===== src/rtl/led_matrix_scan_controller_if.sv =====
// Frame load channel between a frame producer and the LED matrix scan controller.
//   load_valid : producer has a frame on load_data
//   load_data  : 5 columns of ROWS bits; column c sits at [c*ROWS +: ROWS]
//   load_ready : controller can accept a frame (back buffer free)
interface led_matrix_scan_controller_if #(
  parameter int unsigned ROWS = 7
);
  logic                  load_valid;
  logic [5*ROWS-1:0]     load_data;
  logic                  load_ready;

  modport master (output load_valid, output load_data, input load_ready);
  modport slave  (input load_valid, input load_data, output load_ready);
endinterface


===== src/rtl/led_matrix_scan_controller.sv =====
// Column-scan sequencer for a 5-column LED matrix with a double-buffered frame.
// Each column is preceded by a dark blanking gap, then driven for DWELL cycles.
// A loaded frame waits in the back buffer and is promoted to the front buffer
// only at a frame boundary (or while idle), so a displayed frame never tears.
//   clk, rst_n  : clock, asynchronous active-low reset
//   enable      : 1 = scan, 0 = dark/idle
//   load_if     : frame load handshake (slave side)
//   col_en      : one-hot column drive
//   row_data    : row pattern of the driven column
//   col_index   : current column 0..4
//   frame_start : one-cycle pulse on the first DRIVE cycle of column 0
module led_matrix_scan_controller #(
  parameter int unsigned ROWS  = 7,
  parameter int unsigned DWELL = 1000,
  parameter int unsigned BLANK = 50
) (
  input  logic                          clk,
  input  logic                          rst_n,
  input  logic                          enable,
  led_matrix_scan_controller_if.slave   load_if,
  output logic [4:0]                    col_en,
  output logic [ROWS-1:0]               row_data,
  output logic [2:0]                    col_index,
  output logic                          frame_start
);

  localparam int unsigned FW      = 5 * ROWS;
  localparam int unsigned MAX_CNT = (DWELL > BLANK) ? DWELL : BLANK;
  localparam int unsigned TW      = (MAX_CNT > 1) ? $clog2(MAX_CNT) : 1;

  typedef enum logic [1:0] {
    ST_IDLE  = 2'd0,
    ST_BLANK = 2'd1,
    ST_DRIVE = 2'd2
  } state_e;

  state_e          state_q, state_d;
  logic [TW-1:0]   timer_q, timer_d;
  logic [2:0]      col_q, col_d;
  logic            frame_end;
  logic [FW-1:0]   front_q, front_d;
  logic [FW-1:0]   back_q, back_d;
  logic            pending_q, pending_d;
  logic            ready_q, ready_d;
  logic [4:0]      col_en_q, col_en_d;
  logic [ROWS-1:0] row_data_q, row_data_d;
  logic            frame_start_q, frame_start_d;

  // State and registered outputs
  always_ff @(posedge clk or negedge rst_n) begin
    if (!rst_n) begin
      state_q       <= ST_IDLE;
      timer_q       <= '0;
      col_q         <= '0;
      front_q       <= '0;
      back_q        <= '0;
      pending_q     <= 1'b0;
      ready_q       <= 1'b1;
      col_en_q      <= '0;
      row_data_q    <= '0;
      frame_start_q <= 1'b0;
    end else begin
      state_q       <= state_d;
      timer_q       <= timer_d;
      col_q         <= col_d;
      front_q       <= front_d;
      back_q        <= back_d;
      pending_q     <= pending_d;
      ready_q       <= ready_d;
      col_en_q      <= col_en_d;
      row_data_q    <= row_data_d;
      frame_start_q <= frame_start_d;
    end
  end

  // Next-state: sequencing of blank/drive phases and column stepping
  always_comb begin
    state_d   = state_q;
    timer_d   = timer_q;
    col_d     = col_q;
    frame_end = 1'b0;
    case (state_q)
      ST_IDLE: begin
        timer_d = '0;
        col_d   = '0;
        if (enable) begin
          state_d = (BLANK == 0) ? ST_DRIVE : ST_BLANK;
        end
      end
      ST_BLANK: begin
        if (!enable) begin
          state_d = ST_IDLE;
          timer_d = '0;
          col_d   = '0;
        end else if (timer_q == TW'(BLANK - 1)) begin
          state_d = ST_DRIVE;
          timer_d = '0;
        end else begin
          timer_d = timer_q + TW'(1);
        end
      end
      ST_DRIVE: begin
        if (!enable) begin
          state_d = ST_IDLE;
          timer_d = '0;
          col_d   = '0;
        end else if (timer_q == TW'(DWELL - 1)) begin
          timer_d = '0;
          state_d = (BLANK == 0) ? ST_DRIVE : ST_BLANK;
          if (col_q == 3'd4) begin
            col_d     = '0;
            frame_end = 1'b1;
          end else begin
            col_d = col_q + 3'd1;
          end
        end else begin
          timer_d = timer_q + TW'(1);
        end
      end
      default: begin
        state_d = ST_IDLE;
        timer_d = '0;
        col_d   = '0;
      end
    endcase
  end

  // Outputs: frame buffers, handshake and next display values
  always_comb begin
    front_d       = front_q;
    back_d        = back_q;
    pending_d     = pending_q;
    ready_d       = ready_q;
    col_en_d      = '0;
    row_data_d    = '0;
    frame_start_d = 1'b0;

    // Commit; never collides with a transfer since ready is low while pending
    if (pending_q && (frame_end || (state_q == ST_IDLE))) begin
      front_d   = back_q;
      pending_d = 1'b0;
      ready_d   = 1'b1;
    end
    if (load_if.load_valid && ready_q) begin
      back_d    = load_if.load_data;
      pending_d = 1'b1;
      ready_d   = 1'b0;
    end

    // Column and row come from the same next-state so they never disagree
    if (state_d == ST_DRIVE) begin
      col_en_d = 5'(1) << col_d;
      for (int c = 0; c < 5; c++) begin
        if (col_d == 3'(c)) begin
          row_data_d = front_d[c*ROWS +: ROWS];
        end
      end
      frame_start_d = (col_d == 3'd0) && (timer_d == '0);
    end
  end

  assign load_if.load_ready = ready_q;
  assign col_en             = col_en_q;
  assign row_data           = row_data_q;
  assign col_index          = col_q;
  assign frame_start        = frame_start_q;

endmodule

===== src/flat_wrapper.sv =====
// flat-port wrapper written by rule: the top's interface ports become plain ports
module led_matrix_scan_controller_flat 
#(
  parameter int unsigned ROWS  = 7,
  parameter int unsigned DWELL = 1000,
  parameter int unsigned BLANK = 50
)
  (clk, rst_n, enable, col_en, row_data, col_index, frame_start, load_if_load_valid, load_if_load_data, load_if_load_ready);
  led_matrix_scan_controller_if #(.ROWS(ROWS)) load_if_i ();
  input  logic clk;
  input  logic rst_n;
  input  logic enable;
  output logic [4:0] col_en;
  output logic [ROWS-1:0] row_data;
  output logic [2:0] col_index;
  output logic frame_start;
  input wire logic [$bits(load_if_i.load_valid)-1:0] load_if_load_valid;
  input wire logic [$bits(load_if_i.load_data)-1:0] load_if_load_data;
  output wire logic [$bits(load_if_i.load_ready)-1:0] load_if_load_ready;
  assign load_if_i.load_valid = load_if_load_valid;
  assign load_if_i.load_data = load_if_load_data;
  assign load_if_load_ready = load_if_i.load_ready;
  led_matrix_scan_controller #(.ROWS(ROWS), .DWELL(DWELL), .BLANK(BLANK)) u_core (.clk(clk), .rst_n(rst_n), .enable(enable), .load_if(load_if_i), .col_en(col_en), .row_data(row_data), .col_index(col_index), .frame_start(frame_start));
endmodule

===== config.mk =====
export PLATFORM = asap7
export DESIGN_NAME = led_matrix_scan_controller_flat
export DESIGN_NICKNAME = d
export VERILOG_FILES = /design/src/rtl/led_matrix_scan_controller_if.sv /design/src/rtl/led_matrix_scan_controller.sv /design/src/flat_wrapper.sv
export SDC_FILE = /design/constraint.sdc
export NUM_CORES = 1
export LEC_CHECK = 0
export ABC_CLOCK_PERIOD_IN_PS = 661
export BUFFER_PORTS_ARGS = -buffer_cell BUFx2_ASAP7_75t_R
export CELL_PAD_IN_SITES_DETAIL_PLACEMENT = 1
export CELL_PAD_IN_SITES_GLOBAL_PLACEMENT = 1
export CORE_ASPECT_RATIO = 2
export CORE_UTILIZATION = 40
export CORNER = TC
export CTS_CLUSTER_DIAMETER = 25
export DETAILED_ROUTE_END_ITERATION = 10
export GPL_TIMING_DRIVEN = 0
export PLACE_DENSITY = 0.78
export SLEW_MARGIN = 40
export SYNTH_ARGS = -nofsm -noshare
export SYNTH_HDL_FRONTEND = slang
export SYNTH_SLANG_ARGS = --single-unit

===== constraint.sdc =====
# times in ps, capacitances in fF
create_clock -name clk -period 661 [get_ports clk]
set_input_delay 66.1 -clock clk [delete_from_list [all_inputs] [get_ports clk]]
set_output_delay 66.1 -clock clk [all_outputs]
set_load 5 [all_outputs]

[Yosys cells after proc, flatten, opt, wreduce, memory -nomap -nowiden]
Cells that the tools add are included.
Word-level totals
  input bits: 39
  bits in latches: 0
  logic and storage cells: 64
  memories: 0
  ROM bits: 0
  bits in writable memories: 0
  output and inout bits: 17
  bits in registers: 100
Cells by class
  reductions and logical operators: 8
  order comparisons: 0
  shift-type cells: 1
  divide/modulo/power cells: 0
  $add $sub $neg: 2
  multiply operators: 0
  equal/unequal tests: 10
  multiplexer cells: 33
  bitwise logic cells: 0
Operators by type and width (count)
  $mux 7: 6
  $mux 10: 4
  $mux 35: 1
  $pmux 10 s2: 1
  $mux 3: 4
  $add 10x1->10 const B: 1
  $eq 10x10->1 const B: 1
  $eq 10x6->1 const B: 1
  $logic_not 10->1: 1
  $mux 2: 5
  $mux 1: 9
  $eq 3x2->1 const B: 2
  $eq 3x3->1 const B: 2
  $pmux 2 s3: 1
  $pmux 3 s2: 1
  $mux 5: 1
  $shl 1x3->5 const A: 1
  $eq 2x2->1 const B: 2
  $add 3x1->3 const B: 1
  $eq 3x1->1 const B: 1
  $logic_and 1x1->1: 3
  $logic_not 3->1: 1
  $eq 2x1->1 const B: 1
  $logic_not 2->1: 1
  other kinds (2): 2

[Logic depth before layout (Yosys ltp)]
Gate-level depths: netlist of run 1.
  depth in word-level cells: 14
  mapped depth: 9

[Least setup slack after synthesis of run 1]
No wires, ideal clock.
  path kind: reg2reg
  start: reg u_core.timer_q[0]
  end: reg u_core.row_data_q[0] (netlist: u_core.row_data[0])
  arrival: 321.7 ps
  slack: 318.9 ps
  stages on the path, launching flop included: 9
  data required time: 640.5 ps
  setup time: 20.5 ps
  cells stage by stage: DFFASRHQNx1 OR3x2 OR3x1 OR4x1 OR4x1 BUFx6f AOI22x1 OA21x2 AO221x2
On the way
  cells in the longest elaborated chain, start to end: 13
  elaborated cells on any way between the ends: 28
  classes of those cells: 7 x eq/ne; 18 x mux; 3 x reduce/logical
Ends and longest elaborated chain
  start: declaration: RTL line led_matrix_scan_controller.sv:38  | logic [TW-1:0] timer_q, timer_d;
  start signal: assignment: RTL line led_matrix_scan_controller.sv:64  | timer_q <= timer_d;
  $eq 10x10->1: RTL line led_matrix_scan_controller.sv:107  | end else if (timer_q == TW'(DWELL - 1)) begin
  $mux 1: RTL line led_matrix_scan_controller.sv:107
  $mux 1: RTL line led_matrix_scan_controller.sv:103  | if (!enable) begin
  $mux 1: RTL line led_matrix_scan_controller.sv:82  | case (state_q)
  $logic_or 1x1->1: RTL line led_matrix_scan_controller.sv:139  | if (pending_q && (frame_end || (state_q == ST_IDLE))) begin
  $logic_and 1x1->1: RTL line led_matrix_scan_controller.sv:139
  $mux 35: RTL line led_matrix_scan_controller.sv:139
  $mux 7 (5 in a row): RTL line led_matrix_scan_controller.sv:154  | if (col_d == 3'(c)) begin
  $mux 7 *: RTL line led_matrix_scan_controller.sv:151  | if (state_d == ST_DRIVE) begin
  via u_core.row_data_d[0]: RTL line led_matrix_scan_controller.sv:46  | logic [ROWS-1:0] row_data_q, row_data_d;
  end signal: assignment: RTL line led_matrix_scan_controller.sv:71  | row_data_q <= row_data_d;
  end: declaration: RTL line led_matrix_scan_controller.sv:46
Mark *: on every way through the listed nets, which the timed path passes. The rest lies on a longest branch.
A chain may end at the register's enable or synchronous reset.

[Worst setup path after layout of run 1]
  start: reg u_core.timer_q[0]
  end: reg u_core.row_data_q[5] (netlist: u_core.row_data[5])
The elaborated chain is that of the path after synthesis.

==> summary.txt, run 1 <==
worst slew pin tran: 78.2 ps
post-synthesis sequential area ratio: 0.549
Worst Path Max Fanout: 9
fill cell count: 1140
Synth warnings: 1
top cell type by total area after synthesis: DFFASRHQNx1
initial DRC count: 64
final hold violations: 0
Required @ worst endpoint: 710 ps
I/O pin cnt: 56
vias per std cell: 5.95
antenna cells: 0
Die Wd: 11.3 um
Overflow after GRT: 0
Yosys reg bits: 100
count leader, synth: DFFASRHQNx1
DRT Pass-1 Iters: 2
CP Launch Type: flip-flop
Root Buffer: BUFx4
Netlist cell types: 30
commonest cells in the netlist: DFFASRHQNx1 (100), AND2x2 (49), AO21x1 (37), AOI21x1 (35), NOR2x1 (34)
worst clock skew: 4.98 ps
H-tree levels: 3
CTS tree: built
PD cells: 7190 nW/um^2
Overall Global Routing Usage: 0.0787
DP HPWL: 1130 um
Worst R2R Path Depth: 7
Die Ht: 20.6 um
Synth Instances: 422
largest net degree at the start of global routing: 45
CTS Sinks: 100
type of the most critical hold path: in2async
Detail Route Antenna Nets: 0
Post-synth top flop: DFFASRHQNx1
Avg Synthesized Cell Area: 0.164 um^2
Crit Path Category: reg2reg
Area contributors post-synth: DFFASRHQNx1 (55%), AND2x2 (6.2%), AOI21x1 (5.9%), AO21x1 (4.7%), NOR2x1 (4.3%)
Final Setup Violations: 0
wire length on M2: 419 um
Final Slew Violations: 0
Clock Latency Late Sink: 66 ps
die area: 232 um^2
final worst setup slack: 274 ps
CTS clk-pin slew, worst paths: 28 ps
row cnt: 68
Worst setup EP type: flip-flop
Initial Util: 0.407
gpl congestion: 0.538
Post-Syn Area: 69.1 um^2
placement-stage worst setup slack: 284 ps
CP Cell Sequence: OR3x2 > OR3x1 > OR3x2 > AOI22x1 > NAND2x2 > OAI22x1 > AO221x2
via count: 4349
unrepaired setup endpoints after global routing: false
count of buffers from port buffering: 55
total power: 0.607 mW
outcome: finished, final reports clean
vias in the first global route: 4578
maximum clock path buffer count: 2
cts bufs inserted: 9
top-area cell type share of the netlist area: 0.549
final wirelength: 1410 um
drt drc: 0
min cycle time layout: 387 ps
setup TNS: 0 ps
global-route wire length before repair: 2290 um
fin crit share: 0.585
Routed M4 length: 79 um
Post-synth ARST share: 1.00
CP arrival: 436 ps
fmax: 2590 MHz
Worst path slowest cell: DFFASRHQNx1
Static Leakage: 55.8 nW
Wirelength per Cell: 1.92 um
DR WL M3: 855 um
Max-Cap Viols: 0
area delta synth->final: 22.1%
peak supply drop: 1.81 mV
PostCTS Resize Cnt: 0
final net count: 629
Most common cell on crit path: OR3x2
Slew HR: 0.756
Worst path max stage delay: 81 ps
core footprint: 170 um^2
share of cells above drive strength 1: 0.309
[through the flow]
stage | hold WS, ps | utilization | instances | cell area, um^2
global route | 10.8 | 0.498 | 731 | 84.3
detailed placement | 56.3 | 0.485 | 714 | 82.2
global placement | 55.1 | 0.480 | 712 | 81.4
floorplan | 39.4 | - | 521 | 73.4
finish | 13.5 | 0.498 | 731 | 84.3
CTS | 13.6 | 0.498 | 731 | 84.3
[layer usage]
metal | global-route usage | up-vias
M3 | 0.190 | 173
M5 | 0.0273 | 2
M7 | 0 | -
M1 | - | 1667
M6 | 0 | 0
M4 | 0.0216 | 41
M2 | 0.137 | 2466
[power by group]
part | total, mW | leakage, nW | internal (mW) | switching (mW)
registers | 0.297 | 16.9 | 0.251 | 0.0457
clock network | 0.115 | 2.75 | 0.0582 | 0.0567
logic | 0.195 | 36.2 | 0.0938 | 0.101
[cells in the final DEF (no fill, tap or decap), types with 7 or more instances in the layout]
master       count
AO22x1           9
BUFx2           74
AND2x2          49
AO21x1          37
INVx1           25
AO221x2          7
AND3x1          12
AOI22x1          8
NOR2x1          34
BUFx4            9
AOI21x1         35
OR3x1            9
AOI211x1         7
OAI22x1          7
OA21x2          14
NAND2x1         14
TIEHIx1        100
DFFASRHQNx1    100
[cell families (layout without fill, tap and decap cells)]
logic type      Yosys count  after routing  synth area share
compound gates          129            129             0.218
xor+xnor                  4              4           0.00929
buf+inv                  52            126            0.0471
flops                   100            100             0.549
other cells               1            100          0.000633
simple gates            136            136             0.176
[repair_timing]
action | CTS | global route
setup buffers | 0 | 0
hold buffers | 1 | 0
hold endpoints to repair | 5 | 0
[final timing paths]
kind | startpoint | to | slack (ps)
max reg2reg | u_core.timer_q[0]$_DFF_PN0_ | u_core.row_data[5]$_DFF_PN0_ | 274
max | u_core.timer_q[0]$_DFF_PN0_ | u_core.row_data[5]$_DFF_PN0_ | 274
min | rst_n | u_core.timer_q[0]$_DFF_PN0_ | 13
min in group clk | load_if_load_data[25] | u_core.back_q[25]$_DFFE_PN0P_ | 15
min reg2reg | u_core.front_q[6]$_DFF_PN0_ | u_core.front_q[6]$_DFF_PN0_ | 55
max in group asynchronous | rst_n | u_core.back_q[5]$_DFFE_PN0P_ | 563
[flip-flops by register name, indices dropped and copies added, names as in the netlist]
name	count
u_core.row_data	7
u_core.pending_q	1
u_core.load_if.load_ready	1
u_core.frame_start	1
u_core.back_q	35
u_core.col_en	5
u_core.state_q	2
u_core.timer_q	10
u_core.front_q	35
u_core.col_index	3
[area by class of cell]
class | count | area (um^2) | area share
Timing Repair Buffer | 58 | 4.88 | 0.0579
Buffer | 25 | 2.04 | 0.0242
Inverter | 27 | 1.21 | 0.0143
Clock inverter | 1 | 0.0729 | 0.000864
Sequential cell | 100 | 37.9 | 0.449
Multi-Input combinational cell | 269 | 27.9 | 0.331
Tap cell | 136 | 3.97 | 0.0470
Tie cell | 100 | 4.37 | 0.0519
Clock buffer | 15 | 2.01 | 0.0239
[critical path: cells and delay by family (launching register included)]
kind,cells,cell delay (ps)
AND/OR/NAND/NOR,4,180
AO/OA/AOI/OAI,3,103
flip-flops,1,81
Power figures use the tool's default switching activity.
==> inputs of run 2 (changes only) <==
--- a/config.mk
+++ b/config.mk
@@ -5,7 +5,7 @@
 export SDC_FILE = /design/constraint.sdc
 export NUM_CORES = 1
 export LEC_CHECK = 0
-export ABC_CLOCK_PERIOD_IN_PS = 661
+export ABC_CLOCK_PERIOD_IN_PS = 310
 export BUFFER_PORTS_ARGS = -buffer_cell BUFx2_ASAP7_75t_R
 export CELL_PAD_IN_SITES_DETAIL_PLACEMENT = 1
 export CELL_PAD_IN_SITES_GLOBAL_PLACEMENT = 1
@@ -15,7 +15,7 @@
 export CTS_CLUSTER_DIAMETER = 25
 export DETAILED_ROUTE_END_ITERATION = 10
 export GPL_TIMING_DRIVEN = 0
-export PLACE_DENSITY = 0.78
+export PLACE_DENSITY = 0.81
 export SLEW_MARGIN = 40
 export SYNTH_ARGS = -nofsm -noshare
 export SYNTH_HDL_FRONTEND = slang
==> constraint.sdc (replaced) <==
# times in ps, capacitances in fF
create_clock -name clk -period 310 [get_ports clk]
set_input_delay 31 -clock clk [delete_from_list [all_inputs] [get_ports clk]]
set_output_delay 31 -clock clk [all_outputs]
set_load 5 [all_outputs]
==> summary.txt, run 2 (synthesis gave the netlist of run 1 again) <==
Final Slew Violations: 0 (unchanged)
CTS clk-pin slew, worst paths: 30 ps (+2 ps)
CTS tree: built
Die Ht: 20.6 um (unchanged)
Regs by FF count: u_core.back_q (35), u_core.front_q (35), u_core.timer_q (10)
fmax: 2940 MHz (+13%)
Clock Latency Late Sink: 67 ps (about the same)
Wirelength per Cell: 1.90 um (-1.4%)
final hold violations: 0 (unchanged)
CP Launch Type: flip-flop
FF-to-FF Start: u_core.timer_q[1]$_DFF_PN0_
Comb pwr share: 0.357 (+0.035)
largest net degree at the start of global routing: 48 (+6.7%)
Pint: 0.854 mW (+110%)
Final Setup Violations: 22 (+22)
Routed M4 length: 71 um (-10%)
Setup crit start: u_core.timer_q[1]$_DFF_PN0_
Crit Path Category: reg2reg
wire length on M2: 471 um (+12%)
final worst setup slack: -30.7 ps (-305 ps)
max layer used: M5
placed instance area: 82.5 um^2 (+0.35%)
Static Leakage: 69.4 nW (+24%)
share of cells above drive strength 1: 0.419 (+0.110)
PD cells: 14100 nW/um^2 (+97%)
antenna cells: 0 (unchanged)
Detail Route Antenna Nets: 0 (unchanged)
core footprint: 170 um^2 (unchanged)
Overflow after GRT: 0 (unchanged)
area delta synth->final: 34.9%
Clock power frac: 0.157 (-0.032)
Worst setup EP type: flip-flop
most frequent cells in the layout: BUFx2 (144), DFFASRHQNx1 (100), TIEHIx1 (100)
initial DRC count: 191 (+200%)
post-route cell area: 93.2 um^2 (+10%)
I/O pin cnt: 56 (unchanged)
Flop pwr share: 0.486 (-0.003)
final net count: 726 (+15%)
row cnt: 68 (unchanged)
gpl congestion: 0.560 (+4.1%)
via count: 4891 (+12%)
min cycle time layout: 341 ps (-45.9 ps)
hold path startpoint: load_if_load_valid
die area: 232 um^2 (unchanged)
CP arrival: 391 ps (-45 ps)
count of buffers from port buffering: 55 (unchanged)
peak supply drop: 3.62 mV (+100%)
vias in the first global route: 5161 (+13%)
global-route wire length before repair: 2530 um (+10%)
H-tree levels: 3 (unchanged)
DR WL M3: 972 um (+14%)
Required @ worst endpoint: 360 ps (-350 ps)
Max-Cap Viols: 0 (unchanged)
maximum clock path buffer count: 2 (unchanged)
failing checks: negative setup slack
total power: 1.32 mW (+120%)
DP HPWL: 1130 um (+0.72%)
switch share: 0.352 (+0.0157)
Worst Path Max Fanout: 8 (-1)
switching pwr: 0.463 mW (+130%)
outcome: finished, violations left
Die Wd: 11.3 um (unchanged)
setup TNS: -267 ps (-267 ps)
CTS Sinks: 100 (unchanged)
Root Buffer: BUFx4
cts bufs inserted: 9 (unchanged)
type of the most critical hold path: in2reg
worst slew pin tran: 108 ps (+29.8 ps)
WHS: 3.97 ps (-9.48 ps)
Slew HR: 0.662 (-0.0931)
final wirelength: 1570 um (+12%)
Overall Global Routing Usage: 0.0857 (+0.00700)
Initial Util: 0.407 (unchanged)
most common cell after layout, fill and taps aside: BUFx2
DRT Pass-1 Iters: 4 (+2)
worst clock skew: 5.70 ps (+0.725 ps)
fin crit share: 1.10 (+0.514)
vias per std cell: 5.91 (-0.71%)
unrepaired setup endpoints after global routing: true
drt drc: 0 (unchanged)
==> run 2: area by class of cell <==
type	count	area [um^2]
fill	1197	76.4
sequential	100	37.9
multi-input combinational	269	28.6
timing repair buffer	156	12.9
tie	100	4.37
tap	136	3.97
buffer	24	2.52
inverter	27	1.24
clock buffer	11	1.20
clock inverter	5	0.423
==> run 2: metal layers <==
metal / up-vias / track usage
M7: - / 0
M6: 0 / 0
M5: 0 / 0.0288
M4: 43 / 0.0163
M3: 186 / 0.211
M2: 2801 / 0.151
M1: 1861 / -
==> run 2: worst max-delay path, cell delays in order (launching register included) <==
cell and delay (ps):
DFFASRHQNx1 66, OR3x2 44, OR3x1 38, OR4x1 45, OR4x1 40, BUFx6f 25, AOI22x1 17, OA21x2 24
AO221x2 20
==> run 2: per-stage QoR <==
step | instances | util | setup WS, ps
2_1_floorplan | 521 | - | -28.2
3_3_place_gp | 712 | 0.481 | -56.8
3_5_place_dp | 714 | 0.486 | -65.3
4_1_cts | 824 | 0.544 | -26.5
5_1_grt | 828 | 0.550 | -36.0
6_report | 828 | 0.550 | -30.7
==> run 2: power groups by stage <==
stage | combinational, mW | clock, mW | sequential [mW]
2_1_floorplan | 0.354 | 0 | 0.628
3_3_place_gp | 0.405 | 0 | 0.645
3_5_place_dp | 0.419 | 0 | 0.649
4_1_cts | 0.464 | 0.209 | 0.640
5_1_grt | 0.493 | 0.219 | 0.649
6_report | 0.471 | 0.207 | 0.640
==> run 2: final timing paths <==
path | endpoint | slack, ps | cells after the start
min in group asynchronous | u_core.col_en[2]$_DFF_PN0_ | 10 | 4
max in group asynchronous | u_core.front_q[10]$_DFF_PN0_ | 200 | 5
worst min register to register | u_core.front_q[6]$_DFF_PN0_ | 55 | 1
worst min-delay path | u_core.pending_q$_DFFE_PN0P_ | 4 | 3
worst max register to register | u_core.row_data[3]$_DFF_PN0_ | -31 | 8
worst max-delay path | u_core.row_data[3]$_DFF_PN0_ | -31 | 8
==> run 2: timing repair <==
| action | 4_1_cts | 5_1_grt |
|---|---|---|
| pin swaps | 17 | 16 |
| resized for setup | 20 | 14 |
| hold buffers | 73 | 0 |
| setup endpoints to repair | 44 | 31 |
| endpoints found under the hold margin | 88 | 0 |
| setup buffers | 20 | 4 |
| cloned | 2 | 0 |
==> inputs of run 3 (changes only) <==
--- a/config.mk
+++ b/config.mk
@@ -10,12 +10,12 @@
 export CELL_PAD_IN_SITES_DETAIL_PLACEMENT = 1
 export CELL_PAD_IN_SITES_GLOBAL_PLACEMENT = 1
 export CORE_ASPECT_RATIO = 2
-export CORE_UTILIZATION = 40
+export CORE_UTILIZATION = 35
 export CORNER = TC
 export CTS_CLUSTER_DIAMETER = 25
 export DETAILED_ROUTE_END_ITERATION = 10
 export GPL_TIMING_DRIVEN = 0
-export PLACE_DENSITY = 0.81
+export PLACE_DENSITY = 0.74
 export SLEW_MARGIN = 40
 export SYNTH_ARGS = -nofsm -noshare
 export SYNTH_HDL_FRONTEND = slang
==> summary.txt, run 3 (synthesis gave the netlist of run 1 again) <==
outcome: finished, violations left
failing checks: negative setup slack
worst clock skew: 5.36 ps (-0.341 ps)
CP delay by family, top: simple AND/OR/NAND/NOR gates
type of the most critical hold path: in2reg
Die Wd: 11.9 um (+5.7%)
fmax: 2910 MHz (-1.0%)
CP arrival: 392 ps (about the same)
initial DRC count: 70 (-63%)
max layer used: M5
Placed Cells: 724 (+1.4%)
Required @ worst endpoint: 358 ps (-2 ps)
Regs by FF count: u_core.back_q (35), u_core.front_q (35), u_core.timer_q (10)
H-tree levels: 3 (unchanged)
fill cell count: 1294 (+8.1%)
vias in the first global route: 4979 (-3.5%)
CTS tree: built
DR WL M3: 968 um (-0.41%)
wire length on M2: 465 um (-1.3%)
Wirelength per Cell: 1.85 um (-2.5%)
cts bufs inserted: 9 (unchanged)
share of cells above drive strength 1: 0.409 (-0.0101)
Initial Util: 0.355 (-0.0528)
most common cell after layout, fill and taps aside: BUFx2
Overall Global Routing Usage: 0.0758 (-0.00983)
placed instance area: 82.8 um^2 (+0.35%)
post-route cell area: 93.6 um^2 (+0.42%)
Setup crit start: u_core.timer_q[2]$_DFF_PN0_
DP HPWL: 1160 um (+2.0%)
CTS Sinks: 100 (unchanged)
via count: 4850 (-0.84%)
DRT Pass-1 Iters: 2 (-2)
maximum clock path buffer count: 2 (unchanged)
min cycle time layout: 344 ps (+3.50 ps)
Overflow after GRT: 0 (unchanged)
FF-to-FF Start: u_core.timer_q[2]$_DFF_PN0_
Static Leakage: 68.6 nW (-1.1%)
Most common cell on crit path: OR4x1
fin cells: 838 (+1.2%)
CP Launch Type: flip-flop
area delta synth->final: 35.5%
final worst setup slack: -34.2 ps (-3.50 ps)
Clock Latency Late Sink: 67 ps (about the same)
final hold violations: 0 (unchanged)
Die Ht: 21.9 um (+6.2%)
Worst path slowest cell: DFFASRHQNx1
Final Slew Violations: 0 (unchanged)
final net count: 726 (unchanged)
Worst path max stage delay: 65 ps (about the same)
PD cells: 14100 nW/um^2 (-0.36%)
Root Buffer: BUFx4
gpl congestion: 0.558 (-0.36%)
fin crit share: 1.11 (+0.0113)
core footprint: 195 um^2 (+15%)
die area: 261 um^2 (+12%)
CTS clk-pin slew, worst paths: 28 ps (-2 ps)
Detail Route Antenna Nets: 0 (unchanged)
Worst setup EP type: flip-flop
Crit Path Category: reg2reg
most frequent cells in the layout: BUFx2 (144), DFFASRHQNx1 (100), TIEHIx1 (100)
vias per std cell: 5.79 (-2.0%)
drt drc: 0 (unchanged)
global-route wire length before repair: 2470 um (-2.1%)
Worst Path Max Fanout: 8 (unchanged)
Final Setup Violations: 17 (-23%)
CP bufs+invs: 1 (unchanged)
setup TNS: -315 ps (-47.6 ps)
placement-stage worst setup slack: -61.2 ps (+4.03 ps)
largest net degree at the start of global routing: 47 (-2.1%)
hold path startpoint: load_if_load_valid
row cnt: 73 (+7.4%)
peak supply drop: 3.67 mV (+1.4%)
CP Cell Sequence: OR3x2 > OR3x1 > OR4x1 > OR4x1 > BUFx6f > AOI22x1 > OA21x2 > AO221x2
worst slew pin tran: 78.8 ps (-29.2 ps)
count of buffers from port buffering: 55 (unchanged)
Routed M4 length: 79 um (+11%)
Slew HR: 0.754 (+0.0913)
antenna cells: 0 (unchanged)
Finished Core Util: 0.480 (-0.0692)
final wirelength: 1550 um (-1.3%)
Max-Cap Viols: 0 (unchanged)
unrepaired setup endpoints after global routing: true
I/O pin cnt: 56 (unchanged)
==> run 3: changes by cell type in the layout (fill, tap and decap cells not counted), moves of 2 or more <==
cell / before / now
AO22x1: 3 / 9
BUFx6f: 9 / 5
BUFx3: 22 / 24
AO22x2: 6 / 0
==> run 3: cell type report <==
class / count / area [um^2] / share of cell area
Sequential cell: 100 / 37.9 / 0.405
Multi-Input combinational cell: 270 / 28.8 / 0.308
Timing Repair Buffer: 155 / 12.7 / 0.135
Tie cell: 100 / 4.37 / 0.0467
Tap cell: 146 / 4.26 / 0.0455
Buffer: 24 / 2.68 / 0.0287
Clock buffer: 13 / 1.44 / 0.0154
Inverter: 27 / 1.22 / 0.0131
Clock inverter: 3 / 0.233 / 0.00249
==> run 3: metrics by stage <==
stage          hold slack [ps]  total power, mW
4_1_cts                   1.11             1.31
6_report                  3.99             1.32
2_1_floorplan             4.33            0.982
3_3_place_gp              55.0             1.05
3_5_place_dp              33.7             1.07
5_1_grt                   1.31             1.37
==> run 3: repair_timing <==
action	4_1_cts	5_1_grt
endpoints found under the hold margin	89	0
setup endpoints to repair	45	38
hold buffers	73	0
pin swaps	10	11
resized for setup	16	12
cloned	3	0
setup buffers	11	12
==> run 3: path summary, 6_finish.rpt <==
check | endpoint | cells after the start | slack (ps)
min | u_core.pending_q$_DFFE_PN0P_ | 3 | 4
max reg2reg | u_core.row_data[5]$_DFF_PN0_ | 8 | -34
max | u_core.row_data[5]$_DFF_PN0_ | 8 | -34
min in group asynchronous | u_core.timer_q[1]$_DFF_PN0_ | 4 | 9
max in group asynchronous | u_core.back_q[30]$_DFFE_PN0P_ | 5 | 220
min reg2reg | u_core.front_q[2]$_DFF_PN0_ | 1 | 55
==> run 3: worst reg2reg max path: stages, from the launching register on <==
cell,delay (ps)
DFFASRHQNx1,65
OR3x2,47
OR3x1,39
OR4x1,41
OR4x1,44
BUFx6f,26
AOI22x1,19
OA21x2,25
AO221x2,21
==> run 3: layer usage <==
| metal | global-route usage | up-vias |
|---|---|---|
| M2 | 0.133 | 2798 |
| M4 | 0.0174 | 29 |
| M3 | 0.189 | 159 |
| M5 | 0.0214 | 0 |
| M7 | 0 | - |
| M6 | 0 | 0 |
| M1 | - | 1864 |
==> run 3: power by group <==
group	internal (mW)	switching, mW	leakage, nW
clock	0.0872	0.122	2.01
sequential	0.535	0.104	16.9
combinational	0.245	0.225	49.7
